==> src/rtl/mem_byte_seq_pkg.sv <==
// Shared definitions for the word-to-byte MEM-stage sequencer.
package mem_byte_seq_pkg;

    localparam int unsigned WORD_LEN_DEFAULT      = 32;
    localparam int unsigned MEM_CELL_SIZE_DEFAULT = 8;
    localparam int unsigned DATA_BASE_DEFAULT     = 1024;

    typedef enum logic [1:0] {
        MS_IDLE   = 2'd0,
        MS_ACCESS = 2'd1,
        MS_DONE   = 2'd2
    } ms_state_e;

endpackage

==> src/rtl/mem_byte_seq.sv <==
// Performs one word load/store as big-endian byte accesses on a byte-wide
// memory port, freezing the pipeline until the word access completes.
module mem_byte_seq
    import mem_byte_seq_pkg::*;
#(
    parameter int unsigned DATA_BASE     = DATA_BASE_DEFAULT,
    parameter int unsigned WORD_LEN      = WORD_LEN_DEFAULT,
    parameter int unsigned MEM_CELL_SIZE = MEM_CELL_SIZE_DEFAULT
) (
    input  logic                     clk,
    input  logic                     rst,
    input  logic                     readEn,
    input  logic                     writeEn,
    input  logic [WORD_LEN-1:0]      address,
    input  logic [WORD_LEN-1:0]      dataIn,
    output logic [WORD_LEN-1:0]      dataOut,
    output logic                     freeze,
    output logic [WORD_LEN-1:0]      memAddr,
    output logic [MEM_CELL_SIZE-1:0] memWData,
    output logic                     memWe,
    output logic                     memRe,
    input  logic [MEM_CELL_SIZE-1:0] memRData,
    input  logic                     memAck
);

    localparam int unsigned          CELLS      = WORD_LEN / MEM_CELL_SIZE;
    localparam int unsigned          CNT_W      = $clog2(CELLS);
    localparam logic [CNT_W-1:0]     LAST_CELL  = CNT_W'(CELLS - 1);
    localparam logic [WORD_LEN-1:0]  ALIGN_MASK = ~WORD_LEN'(CELLS - 1);

    ms_state_e           state;
    logic [CNT_W-1:0]    cnt;
    logic [WORD_LEN-1:0] base;
    logic [WORD_LEN-1:0] st_reg;
    logic [WORD_LEN-1:0] rd_reg;
    logic                is_store;

    logic req;
    logic low;
    logic load;

    // A simultaneous read and write request is treated as a store.
    assign req  = readEn | writeEn;
    assign load = readEn & ~writeEn;
    assign low  = (address < WORD_LEN'(DATA_BASE));

    always_ff @(posedge clk or posedge rst) begin
        if (rst) begin
            state    <= MS_IDLE;
            cnt      <= '0;
            base     <= '0;
            st_reg   <= '0;
            rd_reg   <= '0;
            is_store <= 1'b0;
        end else begin
            case (state)
                MS_IDLE: begin
                    if (req && !low) begin
                        state    <= MS_ACCESS;
                        cnt      <= '0;
                        base     <= address & ALIGN_MASK;
                        st_reg   <= dataIn;
                        is_store <= writeEn;
                    end
                end
                MS_ACCESS: begin
                    if (memAck) begin
                        cnt <= cnt + 1'b1;
                        if (is_store) begin
                            st_reg <= st_reg << MEM_CELL_SIZE;
                        end else begin
                            rd_reg <= {rd_reg[WORD_LEN-MEM_CELL_SIZE-1:0], memRData};
                        end
                        if (cnt == LAST_CELL) begin
                            state <= MS_DONE;
                        end
                    end
                end
                MS_DONE: state <= MS_IDLE;
                default: state <= MS_IDLE;
            endcase
        end
    end

    // Port outputs decode purely from registered state, so they stay stable
    // across wait cycles and drop to zero as soon as reset is applied.
    assign memAddr  = (state == MS_ACCESS) ? (base + WORD_LEN'(cnt)) : '0;
    assign memWe    = (state == MS_ACCESS) &&  is_store;
    assign memRe    = (state == MS_ACCESS) && !is_store;
    assign memWData = st_reg[WORD_LEN-1 -: MEM_CELL_SIZE];

    assign freeze  = req & ~low & (state != MS_DONE) & ~rst;
    assign dataOut = (load && low) ? '0 : rd_reg;

endmodule

==> config.mk <==
export PLATFORM = asap7
export DESIGN_NAME = mem_byte_seq
export DESIGN_NICKNAME = d
export VERILOG_FILES = /design/src/rtl/mem_byte_seq_pkg.sv /design/src/rtl/mem_byte_seq.sv
export SDC_FILE = /design/constraint.sdc
export NUM_CORES = 1
export LEC_CHECK = 0
export BUFFER_PORTS_ARGS = -buffer_cell BUFx2_ASAP7_75t_R
export CORE_MARGIN = 2
export CORE_UTILIZATION = 50
export CORNER = TC
export CTS_BUF_LIST = BUFx8_ASAP7_75t_R
export DETAILED_ROUTE_END_ITERATION = 7
export GPL_ROUTABILITY_DRIVEN = 0
export PLACE_DENSITY_LB_ADDON = 0.1
export SYNTH_ARGS = -nofsm -noshare
export SYNTH_HDL_FRONTEND = slang
export SYNTH_SLANG_ARGS = --single-unit
export TNS_END_PERCENT = 20
==> constraint.sdc <==
# times in ps, capacitances in fF
create_clock -name clk -period 436 [get_ports clk]
set_clock_uncertainty 5 [all_clocks]
set_input_delay 43.6 -clock clk [delete_from_list [all_inputs] [get_ports clk]]
set_output_delay 43.6 -clock clk [all_outputs]
set_load 1 [all_outputs]
==> flow_metrics.py, run 1 <==
metrics = {
    "drt": {
        "drtPass1Iterations": 4,
        "vias_per_cell": 6.57,
        "drt_iter0_markers": 187,
        "vias": 5377,
        "detail-route-antenna-nets": 0,
        "wirelength_mm": 1.63,
        "wire_per_inst_um": 1.99,
        "drc": 0,
    },
    "cts": {
        "cts_max_level": 3,
        "cts-root-buf": "BUFx8",
        "cts_setup_buffers": 0,
        "clock_path_buffers": 2,
        "insertion_delay_ps": 55,
        "post_cts_resized": 0,
        "cts.sinks": 99,
        "cts_hold_buf": 0,
        "cts_buffers": 9,
        "clk_pin_slew_worst_paths_ps": 18,
        "cts_tree": "built",
    },
    "synthesis": {
        "syn-instance-count": 503,
        "yosysTopAreaCell": "DFFASRHQNx1",
        "synth_top_area_share_pct": 49.0,
        "yosysWarnings": 1,
        "syn_area_sq_um": 76.6,
        "synthTopCellsByArea": "DFFASRHQNx1 (49%), OA21x2 (8.4%), NOR2x1 (5.9%)",
        "ys_ff_latch": 99,
        "synthDistinctLibCells": 27,
        "avgSynthCellArea_sq_um": 0.152,
        "yosysSeqAreaShare_pct": 49.0,
    },
    "worst_setup_path": {
        "crit_end": "memAddr[7]",
        "cp.arrival_ps": 334,
        "path_class": "register to output port",
        "reg2reg_depth": 6,
        "worstPathRequired_ps": 387,
        "worstReg2RegEnd": "base[18]",
        "worstPathMaxFanout": 30,
        "r2r_start": "state[0]",
        "timing.reg2reg.setup_slack_ps": 89,
        "crit_start": "state[0]",
        "cp-start-kind": "register",
        "cp-end-kind": "output port",
    },
    "global_routing": {
        "overflow": 0,
        "grt_start_max_net_pins": 60,
        "grt_pass1_wl_mm": 2.55,
        "grt_usage_pct": 7.41,
        "first_global_vias": 4937,
    },
    "sta": {
        "fin_crit_ps": 382,
        "rsz0062_at_grt": "false",
        "finalSetupTns_ps": 0,
        "final_hold_viol_count": 0,
        "slew_violations": 0,
        "finalSetupViolCount": 0,
        "relSlewSlack_pct": 38.0,
        "finalCritPeriodShare_pct": 87.7,
        "fmaxAchievable_mhz": 2620,
        "tightest_slew_ps": 199,
        "fin_ws_ps": 53.6,
    },
    "cells_and_area": {
        "layoutNonFillerInstCount": 818,
        "drive_gt1_share_pct": 39.0,
        "final_cell_mix": "BUFx2 (149), DFFASRHQNx1 (99), TIEHIx1 (99)",
        "nets": 802,
        "layout_commonest_cell": "BUFx2",
        "diodes": 0,
        "areaGrowthSynthToFinish_pct": 21.8,
    },
    "placement": {
        "dpl_worst_slack_ps": 83.3,
        "dpl.hpwl_mm": 1.20,
        "numPortBuffers": 149,
        "dpl.cell_count": 804,
    },
    "power_and_ir_drop": {
        "power.leakage_nw": 63.5,
        "power_mw": 1.49,
        "ir_drop_uv": 3470,
        "power_density_mw_per_mm2": 16000,
    },
    "flow_run": {
        "maxCapViolCount": 0,
    },
    "floorplanning": {
        "start_util_pct": 51.2,
        "fp.dieW_um": 16.4,
        "die_area_sq_um": 268,
        "coreArea_sq_um": 150,
        "ioPinCount": 152,
        "core.rowCount": 45,
        "dieHeight_um": 16.4,
    },
    "run_status": {
        "outcome": "finished, final reports clean",
    },
    "hold_path": {
        "min_path_type": "input pin to async pin",
    },
}
==> synth_stat cells <==
cell and count:
AND2x2 17, AND3x1 33, AND4x1 1, AO21x1 4
AO221x1 24, AO31x2 1, AOI21x1 24, BUFx12f 3
BUFx2 35, BUFx3 4, BUFx6f 5, DFFASRHQNx1 99
INVx1 42, NAND2x1 40, NAND2x2 2, NAND3x1 1
NOR2x1 52, NOR2x2 21, NOR3x2 1, OA211x2 4
OA21x2 63, OAI21x1 9, OR2x2 1, OR3x1 9
OR4x1 6, OR5x1 1, TIEHIx1 1
==> through the flow <==
step / util, % / cell area (sq um) / hold slack, ps
after global routing: 62.4 / 93.3 / 1.02
after floorplan: - / 80.9 / 49.3
after CTS: 62.4 / 93.3 / 3.89
after detailed placement: 60.9 / 91.2 / 53.8
after global placement: 60.9 / 91.2 / 53.1
final: 62.4 / 93.3 / 3.46
==> power by group <==
group	internal (mW)	switching, mW
clock	0.0879	0.0859
sequential	0.457	0.105
combinational	0.392	0.363
==> worst min-delay path by stage <==
stage | startpoint | endpoint | slack [ps] | cells after the start
final | rst | base[9] | 3 | 2
after global routing | rst | base[9] | 1 | 2
after CTS | address[2] | base[2] | 4 | 2
after detailed placement | st_reg[1] | st_reg[1] | 54 | 1
after global placement | st_reg[0] | st_reg[0] | 53 | 1
after floorplan | address[10] | base[10] | 49 | 1
==> final cells by class <==
type	count	area, sq um
timing repair buffer	160	12.1
sequential	99	37.5
inverter	42	1.87
tap	90	2.62
clock buffer	11	1.92
fill	832	56.3
multi-input combinational	314	32.8
tie	99	4.33
clock inverter	3	0.190
==> critical path: stages (launching register included) <==
cell         delay [ps]
DFFASRHQNx1          73
INVx1                48
NAND2x2              27
BUFx3                52
NOR2x1               25
BUFx2                26
==> cells by family after synthesis <==
family	after synthesis	share of synthesized area, %
AOI/OAI and AO/OA	129	19.4
buffers and inverters	89	8.17
DFF	99	49.0
other	1	0.0571
and+or+nand+nor	185	23.4
==> per-layer routing <==
layer  share of wire, %  track usage, %  vias up  routed length (um)
M1                    -               -     2007                   -
M2                   35            15.7     2903                 578
M3                   45            13.5      359                 740
M4                   10            3.15      108                 170
M5                  8.7            4.38        0                 142
M6                    0               0        0                   0
M7                    0               0        -                   0
(Power assumes the default switching activity.)
==> inputs of run 2 (changes only) <==
--- a/config.mk
+++ b/config.mk
@@ -5,9 +5,10 @@
 export SDC_FILE = /design/constraint.sdc
 export NUM_CORES = 1
 export LEC_CHECK = 0
+export ABC_AREA = 1
 export BUFFER_PORTS_ARGS = -buffer_cell BUFx2_ASAP7_75t_R
 export CORE_MARGIN = 2
-export CORE_UTILIZATION = 50
+export CORE_UTILIZATION = 51
 export CORNER = TC
 export CTS_BUF_LIST = BUFx8_ASAP7_75t_R
 export DETAILED_ROUTE_END_ITERATION = 7
==> flow_metrics.py, run 2 <==
metrics = {
    "cts": {
        "clock_path_buffers": 2,
        "cts_buffers": 9,
        "cts_hold_buf": 0,
        "post_cts_resized": 0,
        "cts-root-buf": "BUFx8",
        "cts_max_level": 3,
        "clk_pin_slew_worst_paths_ps": 19,
        "cts_tree": "built",
        "cts_setup_buffers": 0,
        "insertion_delay_ps": 55,
        "cts.sinks": 99,
    },
    "drt": {
        "drt_iter0_markers": 184,
        "vias": 5848,
        "wl_m3_um": 831,
        "vias_per_cell": 6.23,
        "wirelength_mm": 1.78,
        "wire_per_inst_um": 1.89,
        "m4_length_um": 210,
        "drc": 0,
        "detail-route-antenna-nets": 0,
        "drtPass1Iterations": 4,
        "m2_length_um": 597,
    },
    "floorplanning": {
        "ioPinCount": 152,
        "fp.dieW_um": 17.0,
        "die_area_sq_um": 288,
        "dieHeight_um": 17.0,
        "core.rowCount": 47,
        "coreArea_sq_um": 163,
        "start_util_pct": 52.5,
    },
    "flow_run": {
        "maxCapViolCount": 0,
    },
    "global_routing": {
        "grt_start_max_net_pins": 100,
        "grt_pass1_wl_mm": 2.86,
        "grt_usage_pct": 7.67,
        "first_global_vias": 5770,
        "overflow": 0,
    },
    "hold_path": {
        "min_path_type": "input pin to register",
    },
    "synthesis": {
        "synth_top_area_share_pct": 43.8,
        "yosysWarnings": 1,
        "async_flop_share_pct": 100,
        "synthDistinctLibCells": 26,
        "synthTopCellsByCount": "DFFASRHQNx1 (99), NOR2x1 (80), INVx1 (78)",
        "avgSynthCellArea_sq_um": 0.137,
        "ys.flop_type": "DFFASRHQNx1",
        "yosysTopAreaCell": "DFFASRHQNx1",
        "syn_area_sq_um": 85.6,
        "ys_ff_latch": 99,
        "yosysMostFrequentCell": "DFFASRHQNx1",
        "yosysSeqAreaShare_pct": 43.8,
        "synthTopCellsByArea": "DFFASRHQNx1 (44%), NOR2x1 (8.2%), NAND3x1 (6.2%)",
        "syn-instance-count": 623,
    },
    "worst_setup_path": {
        "path_buf_inv": 4,
        "cp.arrival_ps": 325,
        "worstPathMaxFanout": 17,
        "worstPathRequired_ps": 387,
        "path_class": "register to output port",
        "cp_common_cell": "NOR2x1",
        "cp-end-kind": "output port",
        "cp-start-kind": "register",
        "crit_family": "buffers and inverters",
        "timing.critical_path.cells": "INVx1 -> NOR2x1 -> INVx2 -> BUFx3 -> NOR2x1 -> BUFx2",
        "slowest_delay_ps": 62,
        "crit_path_top_delay_cell": "DFFASRHQNx1",
    },
    "cells_and_area": {
        "drive_gt1_share_pct": 31.8,
        "nFillCells": 951,
        "layoutNonFillerInstCount": 939,
        "diodes": 0,
        "final-seq-area_sq_um": 37.5,
        "layout_commonest_cell": "BUFx2",
        "multiInputGateArea_sq_um": 39.4,
        "nets": 919,
        "areaGrowthSynthToFinish_pct": 18.6,
        "final_cell_mix": "BUFx2 (149), DFFASRHQNx1 (99), TIEHIx1 (99)",
    },
    "sta": {
        "hold_slack_ps": 3.26,
        "fin_crit_ps": 374,
        "finalSetupViolCount": 0,
        "fmaxAchievable_mhz": 2670,
        "finalCritPeriodShare_pct": 85.8,
        "final_hold_viol_count": 0,
        "slew_violations": 0,
        "rsz0062_at_grt": "false",
        "tightest_slew_ps": 206,
        "relSlewSlack_pct": 35.7,
        "finalSetupTns_ps": 0,
    },
    "placement": {
        "dpl.cell_count": 925,
        "numPortBuffers": 149,
        "dpl.hpwl_mm": 1.30,
    },
    "power_and_ir_drop": {
        "power_density_mw_per_mm2": 16000,
        "power.leakage_nw": 64.2,
        "power_mw": 1.62,
        "ir_drop_uv": 3790,
    },
    "run_status": {
        "outcome": "finished, final reports clean",
    },
}
## run 2: cell count changes after synthesis, moves of 20 or more
| cell | change |
|---|---|
| AO21x1 | +53 |
| INVx1 | +36 |
| NAND3x1 | +32 |
| OA21x2 | -32 |
| AND2x2 | +29 |
| NOR2x1 | +28 |
| OAI21x1 | +28 |
| AO221x1 | -24 |
| AOI21x1 | -21 |
| NAND2x1 | +20 |
| NOR2x2 | -20 |
## run 2: routing by layer
layer | global-route usage, % | part of all wire [%]
M2 | 15.4 | 34
M3 | 14.7 | 47
M6 | 0 | 0
M4 | 4.02 | 12
M5 | 3.74 | 7.7
M7 | 0 | 0
## run 2: power by group
part | switching [mW] | leakage, nW | internal (mW)
Sequential | 0.0804 | 17.2 | 0.450
Combinational | 0.507 | 44.5 | 0.419
Clock | 0.0915 | 2.56 | 0.0753
## run 2: cells by family (layout without fill, tap and decap cells)
| family | after synthesis | count (layout) | synth area share [%] |
|---|---|---|---|
| AND/OR/NAND/NOR | 263 | 263 | 30.7 |
| AO/OA/AOI/OAI | 130 | 130 | 15.3 |
| buffers and inverters | 130 | 254 | 10.1 |
| flip-flops | 99 | 99 | 43.8 |
| other | 1 | 99 | 0.0511 |
## run 2: final cells by class
type                       count  area share, %
multi-input combinational    393           38.7
sequential                    99           37.0
timing repair buffer         161           12.0
tie                           99           4.26
inverter                      79           3.46
tap                           94           2.70
clock buffer                   9           1.55
clock inverter                 5          0.373
## run 2: stage by stage
stage	utilization, %	cell area [sq um]	worst slack (ps)
floorplan	-	89.9	120
global placement	61.1	99.6	106
detailed placement	61.1	99.6	100
CTS	62.3	102	62.9
global route	62.3	102	47.7
finish	62.3	102	62.0
## run 2: path summary, 6_finish.rpt
path | to | from | slack, ps | cells past startpoint
worst max-delay path | memAddr[10] | state[1] | 62 | 6
worst min-delay path | rd_reg[3] | memRData[3] | 3 | 2
worst max register to register | st_reg[29] | state[1] | 97 | 6
worst min register to register | cnt[0] | cnt[0] | 52 | 1
max in group asynchronous | base[26] | rst | 351 | 3
min in group asynchronous | base[29] | rst | 28 | 3
## run 2: worst reg2reg max path: cells and delay by family, from the launching register on
family          cells  stage delay, ps
simple gates        3              76
flops               1              61
buf+inv             2             131
compound gates      1              49
